==> config.mk <==
export PLATFORM = ihp-sg13g2
export DESIGN_NAME = k_wr_full_sync
export DESIGN_NICKNAME = d
export VERILOG_FILES = /design/src/rtl/k_wr_full_sync.sv
export SDC_FILE = /design/constraint.sdc
export NUM_CORES = 1
export LEC_CHECK = 0
export ABC_AREA = 1
export BUFFER_PORTS_ARGS = -buffer_cell sg13g2_buf_1
export CAP_MARGIN = 20
export CORE_AREA = 24 24 87 90
export DETAILED_ROUTE_END_ITERATION = 8
export DIE_AREA = 0 0 111 114
export PLACE_DENSITY = 0.5
export SLEW_MARGIN = 20
export SYNTH_ARGS = -nofsm -noshare
export SYNTH_HDL_FRONTEND = slang
export SYNTH_SLANG_ARGS = --single-unit
==> constraint.sdc <==
create_clock -name clk -period 1.4 [get_ports clk]
set_input_delay 0.07 -clock clk [delete_from_list [all_inputs] [get_ports clk]]
set_output_delay 0.07 -clock clk [all_outputs]
set_load 0.05 [all_outputs]
==> src/rtl/k_wr_full_sync.sv <==
// Write-domain FIFO status: read-pointer synchroniser, full/ready, almost-full
// and registered fill level. Ports: clk, rst_n, rptr_gray, wptr_gray, inc,
// full, ready, afull, wlevel, rptr_sync; ovf_err with K_WR_OVF_DET_EN defined.
module k_wr_full_sync #(
  parameter int DATA_SIZE    = 4,
  parameter int SYNC_STAGES  = 2,
  parameter int AFULL_THRESH = 6
) (
  input  logic                 clk,
  input  logic                 rst_n,
  input  logic [DATA_SIZE-1:0] rptr_gray,
  input  logic [DATA_SIZE-1:0] wptr_gray,
  input  logic                 inc,
  output logic                 full,
  output logic                 ready,
  output logic                 afull,
  output logic [DATA_SIZE-1:0] wlevel,
`ifdef K_WR_OVF_DET_EN
  output logic                 ovf_err,
`endif
  output logic [DATA_SIZE-1:0] rptr_sync
);

  localparam int N = DATA_SIZE;

  logic [N-1:0] sync_q [SYNC_STAGES];
  logic [N-1:0] wbin;
  logic [N-1:0] rbin;
  logic [N-1:0] lvl_nxt;

  function automatic logic [N-1:0] g2b(
    input logic [N-1:0] g
  );
    logic [N-1:0] b;
    for (int i = 0; i < N; i++) begin
      b[i] = ^(g >> i);
    end
    return b;
  endfunction

  // Plain flop chain, no logic between stages.
  always_ff @(posedge clk or negedge rst_n) begin
    if (!rst_n) begin
      for (int i = 0; i < SYNC_STAGES; i++) begin
        sync_q[i] <= '0;
      end
    end else begin
      sync_q[0] <= rptr_gray;
      for (int i = 1; i < SYNC_STAGES; i++) begin
        sync_q[i] <= sync_q[i-1];
      end
    end
  end

  assign rptr_sync = sync_q[SYNC_STAGES-1];

  // Full when write pointer is one lap ahead: top two gray bits inverted.
  assign full  = (wptr_gray ==
                  {~rptr_sync[N-1:N-2], rptr_sync[N-3:0]});
  assign ready = ~full;

  assign wbin    = g2b(wptr_gray);
  assign rbin    = g2b(rptr_sync);
  assign lvl_nxt = wbin - rbin;

  always_ff @(posedge clk or negedge rst_n) begin
    if (!rst_n) begin
      wlevel <= '0;
      afull  <= 1'b0;
    end else begin
      wlevel <= lvl_nxt;
      afull  <= (lvl_nxt >= N'(AFULL_THRESH));
    end
  end

`ifdef K_WR_OVF_DET_EN
  always_ff @(posedge clk or negedge rst_n) begin
    if (!rst_n) begin
      ovf_err <= 1'b0;
    end else if (inc && full) begin
      ovf_err <= 1'b1;
    end
  end

`ifndef SYNTHESIS
  always_ff @(posedge clk) begin
    if (rst_n && inc && full) begin
      $display("WARNING: %m write attempted while full at %0t", $time);
    end
  end
`endif
`else
  // Writes while full are dropped by the counter's inc&&ready gating.
  logic unused_inc;
  assign unused_inc = inc;
`endif

endmodule

---- Word-level counts from Yosys, hierarchy flattened ----
Cells that the tools add are included.
storage, ports and cells
  register bits ........................... 13
  bits of input ports ..................... 11
  output and inout bits ................... 11
  word-level logic and storage cells ...... 17
operators by class
  add/sub/neg operators ................... 1
  order comparisons ....................... 1
  equality and inequality tests ........... 1
  bitwise gates (word level) .............. 2
  reductions and logical operators ........ 8
operators with widths
  operator                                             number
  parity 4 bit                                         8
  == test 4 bit                                        1
  >= comparator 4 x 3 -> 1 bit, second input constant  1
  subtractor 4 bit                                     1
  inverter 2 bit                                       1
  inverter 1 bit                                       1

---- Longest topological paths before layout ----
Gate-level depths: netlist of the first run.
  depth after elaboration ................. 3
  gate-level depth with buffers ........... 14
  depth with buffers taken out ............ 14

---- Worst setup path before layout of the first run ----
No wires, ideal clock.
  path type ............................... register to output
  start ................................... register sync_q, in the netlist rptr_sync[3]
  end ..................................... output ready
  arrival ................................. 0.971 ns
  required time ........................... 1.330 ns
  setup slack ............................. 0.359 ns
  stages on the path, launching flop included .. 6
  path buffers ............................ 0
  path through ............................ dfrbpq_1 xor2_1 inv_1 nor2_1 and2_1 inv_1
on the way
  cells in the longest elaborated chain, start to end .. 3
RTL lines
  item                              line  text
  start: declaration                26    logic [N-1:0] sync_q [SYNC_STAGES];
  start signal: indexed assignment  50    sync_q[i] <= sync_q[i-1];
  inverter 2 bit                    59    {~rptr_sync[N-1:N-2], rptr_sync[N-3:0]});
  == test 4 bit                     58    assign full = (wptr_gray ==
  via full                          14    output logic full,
  inverter 1 bit                    60    assign ready = ~full;
  end: declaration                  15    output logic ready,
The timed path passes the listed nets, and every way through them passes these cells.

---- Worst setup path in the final report of the first run ----
  start ................................... register sync_q, in the netlist rptr_sync[3]
  end ..................................... output full
on the way
  cells in the longest elaborated chain, start to end .. 2
RTL lines
  item              line
  inverter 2 bit    59
  == test 4 bit     58
  end: declaration  14
Every way passes these cells.

==> flow_summary.json, run 1 <==
{
  "status": "completed",
  "grt_max_degree": 8,
  "via_per_inst": 4.74,
  "port-buffer-count": 20,
  "synth-xor-area-share": 0.0968,
  "grt_antenna_before_repair": 0,
  "timing.final.crit_share": 0.821,
  "fp.dieH_um": 114,
  "ant_nets": 0,
  "hold_end": "wlevel[0]",
  "muxShareOfSynthArea": 0,
  "fmax_mhz": 870,
  "synth_simple_gate_area_frac": 0.290,
  "synthesis.nets": 84,
  "num_rows": 16,
  "worst_slew_pin_slew_ns": 0.222,
  "synthDominantCellAreaShare": 0.531,
  "worstSkewPairLatency_ns": 0.17,
  "clkTransAtPathRegs_ns": 0.07,
  "synth_area_um2": 1200,
  "h-tree-depth": 1,
  "numCtsBuffers": 3,
  "dpl.hpwl_um": 1640,
  "clock-sinks": 13,
  "vias": 465,
  "hold_class": "input pin to flop",
  "synth_comb_area_leader": "simple AND/OR/NAND/NOR gates",
  "nets": 110,
  "fanout_violations": 0,
  "synth_area_leader_cell": "dfrbpq_1",
  "min_from": "wptr_gray[0]",
  "wire_per_inst_um": 20.3,
  "crit_fanout": 4,
  "fp.dieW_um": 111,
  "coreArea_um2": 3800,
  "synth.distinct_cells": 13,
  "clockBufferDepth": 2,
  "synth.top_cells.by_area": "dfrbpq_1 (53%), nand2_2 (14%), nand3_1 (7.6%), xnor2_1 (4.8%), xor2_1 (4.8%)",
  "drv_cap": 0,
  "syn_avg_cell_area_um2": 16.4,
  "min_delay_path_depth": 4,
  "drtIter0Drc": 14,
  "rsz0062_at_grt": "no",
  "overflow": 0,
  "dieArea_um2": 12700,
  "grt_usage": 0.0238,
  "p_leak_nw": 155,
  "critPathMaxStageDelay_ns": 0.24,
  "wl_metal3_um": 1030,
  "crit-reg2reg-launch": "rptr_sync[3]",
  "grt_pass1_vias": 509,
  "nWellTaps": 0,
  "drc": 0,
  "wl_metal2_um": 933,
  "fin_crit_ns": 1.15,
  "cts_tree": "built",
  "hold_viol_final": 0,
  "grt_first_pass_wirelength_um": 3140,
  "fin_tns_setup_ns": 0,
  "r2r-end": "afull",
  "ys_seq_elements": 13,
  "cts_root_buf": "buf_2",
  "io_pins": 22,
  "power_density_nw_per_um2": 632,
  "wirelength_um": 1990,
  "critPathKind": "flop to primary output",
  "slew_viol_final": 0,
  "synth_compound_area_frac": 0,
  "postSynthCellCount": 73,
  "finalClockSkew_ns": 0.00646,
  "drive_gt1_frac": 0.214,
  "critical_path.slowest_cell": "dfrbpq_1",
  "path_cells": "xor2_1, inv_1, nor2_1, and2_1, buf_1",
  "gp_congestion": 0.509,
  "cts_resized": 0,
  "setup_viol": 0,
  "first_pass_iters": 4,
  "crit_arrival_ns": 1.08,
  "r2r_slack_ns": 0.27,
  "worstSetupEndpointType": "primary output",
  "required_ns": 1.33,
  "diodes": 0,
  "nFillCells": 250,
  "yosys_warnings": 1,
  "ir_drop_uv": 5680,
  "area_growth_pct": 18.5,
  "start_util": 0.315,
  "r2r_cells": 11,
  "wl_metal4_um": 29,
  "relSlewSlack": 0.911,
  "yosysSeqAreaShare": 0.531,
  "whs_ns": 0.186,
  "cp-start-kind": "flop"
}
report_power, final:
group / switching, W / total [W] / internal (W)
Clock: 0.0000717 / 0.000117 / 0.0000451
Sequential: 0.0000107 / 0.000561 / 0.000551
Combinational: 0.000155 / 0.000220 / 0.0000651
Total: 0.000237 / 0.000898 / 0.000661
routing by layer:
layer,global-route usage,share of wire,vias to the layer above
Metal1,-,-,276
Metal2,0.0540,0.47,183
Metal3,0.0426,0.52,6
Metal4,0,0.015,0
Metal5,0,0,-
cell families (layout without fill, tap and decap cells):
logic type | Yosys count | count (layout)
buffers and inverters | 15 | 40
xor gates and xnor gates | 8 | 8
and+or+nand+nor | 37 | 37
DFF | 13 | 13
critical path: cells and delay by family, from the launching register on:
family	cells	cell delay, ns
xor gates and xnor gates	1	0.21
DFF	1	0.24
buffers and inverters	2	0.29
and+or+nand+nor	2	0.17
cell type report:
type	instances	area (um^2)	share of cell area
Inverter	11	68.9	0.0485
Multi-Input combinational cell	45	464	0.327
Sequential cell	13	637	0.448
Clock buffer	3	27.2	0.0192
Clock inverter	1	5.44	0.00383
Timing Repair Buffer	25	218	0.153
cells in the final DEF, fill, tap and decap left out, types with 3 or more instances in the layout:
cell / Yosys / final
inv_1: 8 / 9
nand2_2: 15 / 15
nand3_1: 10 / 10
buf_1: 4 / 21
xor2_1: 4 / 4
nand2_1: 6 / 6
buf_2: 0 / 3
xnor2_1: 4 / 4
dlygate4sd3_1: 0 / 4
dfrbpq_1: 13 / 13
sequential cells by signal, indices dropped and copies added (netlist names):
register,count
sync_q,4
wlevel,4
rptr_sync,4
afull,1
what timing repair did:
| action | in CTS | in global routing |
|---|---|---|
| hold buffers | 4 | 0 |
| setup buffers | 0 | 0 |
| setup endpoints to repair | 0 | 0 |
| endpoints found under the hold margin | 4 | 0 |
cell usage after synthesis:
master	number
nand2_2	15
dfrbpq_1	13
nand3_1	10
inv_1	8
nand2_1	6
buf_1	4
xnor2_1	4
xor2_1	4
and2_1	2
inv_2	2
nand2b_1	2
nor2_1	2
inv_4	1
through the flow:
step           cell area [um^2]  power, W   util  setup WS (ns)  std cells
2_1_floorplan              1200  0.000732      -          0.359         73
3_3_place_gp               1320  0.000786  0.348          0.318         90
3_5_place_dp               1320  0.000786  0.348          0.291         90
4_1_cts                    1420  0.000906  0.374          0.222         98
5_1_grt                    1420  0.000937  0.374          0.112         98
6_report                   1420  0.000898  0.374          0.250         98
how the worst max path moves through the flow:
stage,start,end,slack [ns],cells past startpoint
floorplan,rptr_sync[3],ready,0.36,5
global placement,rptr_sync[3],afull,0.32,11
detailed placement,rptr_sync[3],afull,0.29,11
CTS,rptr_sync[3],full,0.22,5
global route,rptr_sync[3],afull,0.11,11
finish,rptr_sync[3],full,0.25,5
(Power assumes the default switching activity.)
==> inputs of run 2 (changes only) <==
- PLACE_DENSITY: 0.5 -> 0.52
- clock period: 1.4 -> 1 ns (I/O delays scaled with it)
==> run 2 against run 1 <==
  * The run now ends with negative setup slack unresolved
  * Routed wire length rose by 15%
  * Design area is 18% higher
  * Critical path depth up 7
  * First-iteration DRC count grew 43%
==> flow_summary.json, run 2 (synthesis gave the netlist of run 1 again) <==
{
  "via_per_inst": 4.49,
  "ir_drop_uv": 5080,
  "crit_buf_inv": 2,
  "io_pins": 22,
  "first_pass_iters": 3,
  "path_cells": "buf_8, inv_4, nand2_2, nand2_2, nand2_2, nand2_2, xnor2_1, nand2_2, nand2_2, nand2_2, nand3_1, nand3_1",
  "p_leak_nw": 141,
  "wl_metal2_um": 1200,
  "grt_max_degree": 9,
  "slew_viol_final": 0,
  "setup_viol": 6,
  "setup_ws_ns": -0.112,
  "drive_gt1_frac": 0.276,
  "required_ns": 1.05,
  "diodes": 0,
  "relSlewSlack": 0.911,
  "finalClockSkew_ns": 0.00284,
  "worstSetupEndpointType": "flop",
  "final_cells": 123,
  "fmax_mhz": 900,
  "vias": 552,
  "critPathMaxStageDelay_ns": 0.20,
  "rsz0062_at_grt": "yes",
  "drv_cap": 0,
  "nWellTaps": 0,
  "port-buffer-count": 20,
  "fp.dieW_um": 111,
  "wl_metal3_um": 1040,
  "violations": "negative setup slack",
  "fp.dieH_um": 114,
  "clkTransAtPathRegs_ns": 0.07,
  "clockBufferDepth": 2,
  "worst_slew_pin_slew_ns": 0.224,
  "crit_fanout": 4,
  "critPathTopFamily": "simple AND/OR/NAND/NOR gates",
  "cts_tree": "built",
  "hold_class": "input pin to asynchronous set/reset pin",
  "fin_crit_ns": 1.11,
  "hold_viol_final": 0,
  "area_growth_pct": 40.2,
  "nFillCells": 244,
  "numCtsBuffers": 3,
  "wire_per_inst_um": 18.6,
  "pre_cts_slack_ns": -0.0596,
  "wirelength_um": 2280,
  "fanout_violations": 0,
  "dp_cells": 107,
  "dpl.hpwl_um": 1830,
  "h-tree-depth": 1,
  "cp-start-kind": "flop",
  "power_density_nw_per_um2": 779,
  "cts_root_buf": "buf_2",
  "layout.cells.most_common_list": "buf_1 (41), nand2_2 (17), dfrbpq_1 (12), nand3_1 (10), inv_1 (7)",
  "start_util": 0.315,
  "dieArea_um2": 12700,
  "grt_pass1_vias": 608,
  "drc": 0,
  "total_power_w": 0.00131,
  "grt_first_pass_wirelength_um": 3870,
  "ant_nets": 0,
  "critPathKind": "flop to flop",
  "num_rows": 16,
  "status": "finished, violations left",
  "grt_antenna_before_repair": 0,
  "drtIter0Drc": 20,
  "overflow": 0,
  "crit_top_cell": "nand2_2",
  "critical_path.slowest_cell": "dfrbpq_2",
  "clock-sinks": 13,
  "grt_usage": 0.0279,
  "whs_ns": 0.168,
  "layout_commonest_cell": "buf_1",
  "coreArea_um2": 3800,
  "gp_congestion": 0.491,
  "wl_metal4_um": 39,
  "nets": 135,
  "crit_arrival_ns": 1.16,
  "worstSkewPairLatency_ns": 0.17,
  "timing.final.crit_share": 1.11
}
[run 2: changes by cell type in the layout (fill, tap and decap cells not counted), moves of 2 or more]
cell / previous run / this run
buf_2: 3 / 5
buf_8: 0 / 3
buf_1: 21 / 41
nand2_1: 6 / 4
nand2_2: 15 / 17
inv_1: 9 / 7
[run 2: per-layer routing]
| layer | share of wire | global-route usage | vias up |
|---|---|---|---|
| Metal3 | 0.46 | 0.0446 | 6 |
| Metal2 | 0.53 | 0.0706 | 219 |
| Metal5 | 0 | 0 | - |
| Metal1 | - | - | 327 |
| Metal4 | 0.017 | 0 | 0 |
[run 2: worst paths after layout]
check                          endpoint          from  slack (ns)  cells after the start
setup / recovery                  afull  rptr_sync[3]       -0.11                     12
hold / removal                wlevel[3]         rst_n        0.17                      1
setup reg to reg                  afull  rptr_sync[3]       -0.11                     12
hold reg to reg            rptr_sync[3]     sync_q[7]        0.20                      0
max in group asynchronous     sync_q[6]         rst_n        0.63                      2
min in group clk           rptr_sync[3]     sync_q[7]        0.20                      0
[run 2: report_power, final]
part | total, W | switching [W] | internal (W)
combinational | 0.000367 | 0.000238 | 0.000129
clock | 0.000160 | 0.0000969 | 0.0000632
sequential | 0.000783 | 0.0000110 | 0.000772
total | 0.00131 | 0.000346 | 0.000964
[run 2: area by class of cell]
type / instances / area [um^2] / area share
Multi-Input combinational cell: 45 / 483 / 0.287
Sequential cell: 13 / 639 / 0.380
Inverter: 11 / 76.2 / 0.0453
Timing Repair Buffer: 50 / 452 / 0.269
Clock inverter: 1 / 5.44 / 0.00324
Clock buffer: 3 / 27.2 / 0.0162
[run 2: stage by stage]
stage,area [um^2],TNS (ns),util
after floorplan,1200,0,-
after global placement,1480,-0.0372,0.390
after detailed placement,1480,-0.151,0.390
after CTS,1650,-0.399,0.434
after global routing,1680,-0.978,0.442
final,1680,-0.460,0.442
[run 2: worst register-to-register path, stage by stage, from the launching register on]
cell	delay [ns]
dfrbpq_2	0.20
buf_8	0.08
inv_4	0.02
nand2_2	0.05
nand2_2	0.05
nand2_2	0.06
nand2_2	0.05
xnor2_1	0.14
nand2_2	0.09
nand2_2	0.04
nand2_2	0.07
nand3_1	0.06
nand3_1	0.07
[run 2: repair_timing]
item	CTS	global route
endpoints found under the hold margin	4	0
setup buffers	7	1
resized for setup	7	3
pin swaps	9	3
endpoints found under the setup margin	5	6
hold buffers	4	0
==> inputs of run 3 (changes only) <==
==> constraint.sdc (replaced) <==
create_clock -name clk -period 1 [get_ports clk]
set_input_delay 0.2 -clock clk [delete_from_list [all_inputs] [get_ports clk]]
set_output_delay 0.2 -clock clk [all_outputs]
set_load 0.05 [all_outputs]
==> run 3 against run 2 <==
  * The run still ends with negative setup slack unresolved
  * First-iteration DRC count grew 130%
  * Design area shrank 3.2%
  * Clock-buffer cell count is the same
  * Via count grew 0.72%
  * Maximum frequency shrank 2.3%
  * Critical endpoint is now ready
  * Largest power group unchanged
==> flow_summary.json, run 3 (synthesis gave the netlist of run 1 again) <==
{
  "status": "finished, violations left",
  "violations": "negative setup slack",
  "finalClockSkew_ns": 0.00593,
  "power_density_nw_per_um2": 802,
  "fp.dieH_um": 114,
  "drtIter0Drc": 45,
  "grt_max_degree": 9,
  "h-tree-depth": 1,
  "critPathKind": "flop to primary output",
  "io_pins": 22,
  "cts_root_buf": "buf_2",
  "numCtsBuffers": 3,
  "wirelength_um": 2200,
  "num_rows": 16,
  "vias": 556,
  "via_per_inst": 4.63,
  "fp.dieW_um": 111,
  "drv_cap": 0,
  "fmax_mhz": 879,
  "grt_antenna_before_repair": 0,
  "worst_slew_pin_slew_ns": 0.221,
  "worstSetupEndpointType": "primary output",
  "multi_input_area_um2": 477,
  "setup_ws_ns": -0.138,
  "ir_drop_uv": 7230,
  "crit-reg2reg-launch": "rptr_sync[3]",
  "ant_nets": 0,
  "fin_area_um2": 1630,
  "grt_usage": 0.0274,
  "nFillCells": 249,
  "setup_viol": 6,
  "clockBufferDepth": 2,
  "relSlewSlack": 0.912,
  "drc": 0,
  "placed_area_um2": 1500,
  "clock-sinks": 13,
  "diodes": 0,
  "crit_fanout": 2,
  "cts_tree": "built",
  "total_power_w": 0.00131,
  "worstSkewPairLatency_ns": 0.17,
  "clkTransAtPathRegs_ns": 0.07,
  "layout.cells.most_common_list": "buf_1 (40), nand2_2 (17), dfrbpq_1 (11), nand3_1 (10)",
  "nets": 132,
  "dieArea_um2": 12700,
  "port-buffer-count": 20,
  "dpl.hpwl_um": 1750,
  "fin_crit_ns": 1.14,
  "hold_class": "input pin to flop",
  "gp_congestion": 0.503,
  "grt_pass1_vias": 613,
  "p_leak_nw": 143,
  "crit_arrival_ns": 0.94,
  "postCtsHoldBufs": 0,
  "fanout_violations": 0,
  "timing.final.crit_share": 1.14,
  "nWellTaps": 0,
  "overflow": 0,
  "hold_viol_final": 0,
  "layout_commonest_cell": "buf_1",
  "coreArea_um2": 3800,
  "wire_per_inst_um": 18.3,
  "rsz0062_at_grt": "yes",
  "startpoint": "rptr_sync[3]",
  "start_util": 0.315,
  "final_core_util": 0.428,
  "min_from": "rptr_gray[0]",
  "slew_viol_final": 0,
  "drive_gt1_frac": 0.300,
  "whs_ns": 0.103,
  "area_growth_pct": 35.7,
  "seqCellArea_um2": 640,
  "grt_first_pass_wirelength_um": 3720,
  "first_pass_iters": 2,
  "required_ns": 0.80,
  "cp-start-kind": "flop"
}
[run 3: cell count changes in the layout (fill, tap and decap cells not counted)]
cell,change
dfrbpq_1,-1
dfrbpq_2,+1
buf_2,+2
inv_2,-1
nand2b_2,-1
inv_4,+1
dlygate4sd3_1,-4
nand2b_1,+1
buf_1,-1
[run 3: final timing paths]
check / end / slack (ns) / cells after the start
max: ready / -0.14 / 7
min: sync_q[4] / 0.10 / 1
max reg2reg: afull / -0.13 / 11
min reg2reg: rptr_sync[1] / 0.20 / 0
max in group asynchronous: rptr_sync[1] / 0.49 / 2
min in group asynchronous: wlevel[3] / 0.31 / 1
[run 3: layer usage]
| metal | wire length, um | global-route usage | up-vias |
|---|---|---|---|
| Metal1 | - | - | 321 |
| Metal2 | 1120 | 0.0686 | 231 |
| Metal3 | 1070 | 0.0440 | 4 |
| Metal4 | 8 | 0 | 0 |
| Metal5 | 0 | 0 | - |
[run 3: power breakdown]
group,switching [W],internal [W],total [W]
registers,0.0000135,0.000773,0.000787
clock network,0.0000955,0.0000631,0.000159
logic,0.000236,0.000124,0.000360
total,0.000345,0.000960,0.00131
[run 3: area by class of cell]
class,instances,area share
inverters,11,0.0491
clock inverters,1,0.00334
clock buffers,3,0.0167
multi-input cells,45,0.293
repair buffers,47,0.244
flip-flops and latches,13,0.394
[run 3: repair_timing]
item | CTS | global route
setup buffers | 11 | 0
pin swaps | 11 | 7
endpoints found under the setup margin | 6 | 6
gates resized for setup | 5 | 4
[run 3: through the flow]
| stage | setup TNS, ns | instances | setup slack, ns |
|---|---|---|---|
| after detailed placement | -0.837 | 108 | -0.181 |
| after CTS | -0.655 | 122 | -0.137 |
| final | -0.643 | 120 | -0.138 |
| after global placement | -0.803 | 108 | -0.175 |
| after floorplan | 0 | 73 | 0.0208 |
| after global routing | -1.16 | 120 | -0.228 |
[run 3: critical path, cell delays in order, from the launching register on]
cell and delay, ns:
dfrbpq_2 0.21, buf_2 0.08, xor2_1 0.14, inv_2 0.06, nor2_2 0.05, and2_2 0.13
inv_4 0.03, buf_8 0.08
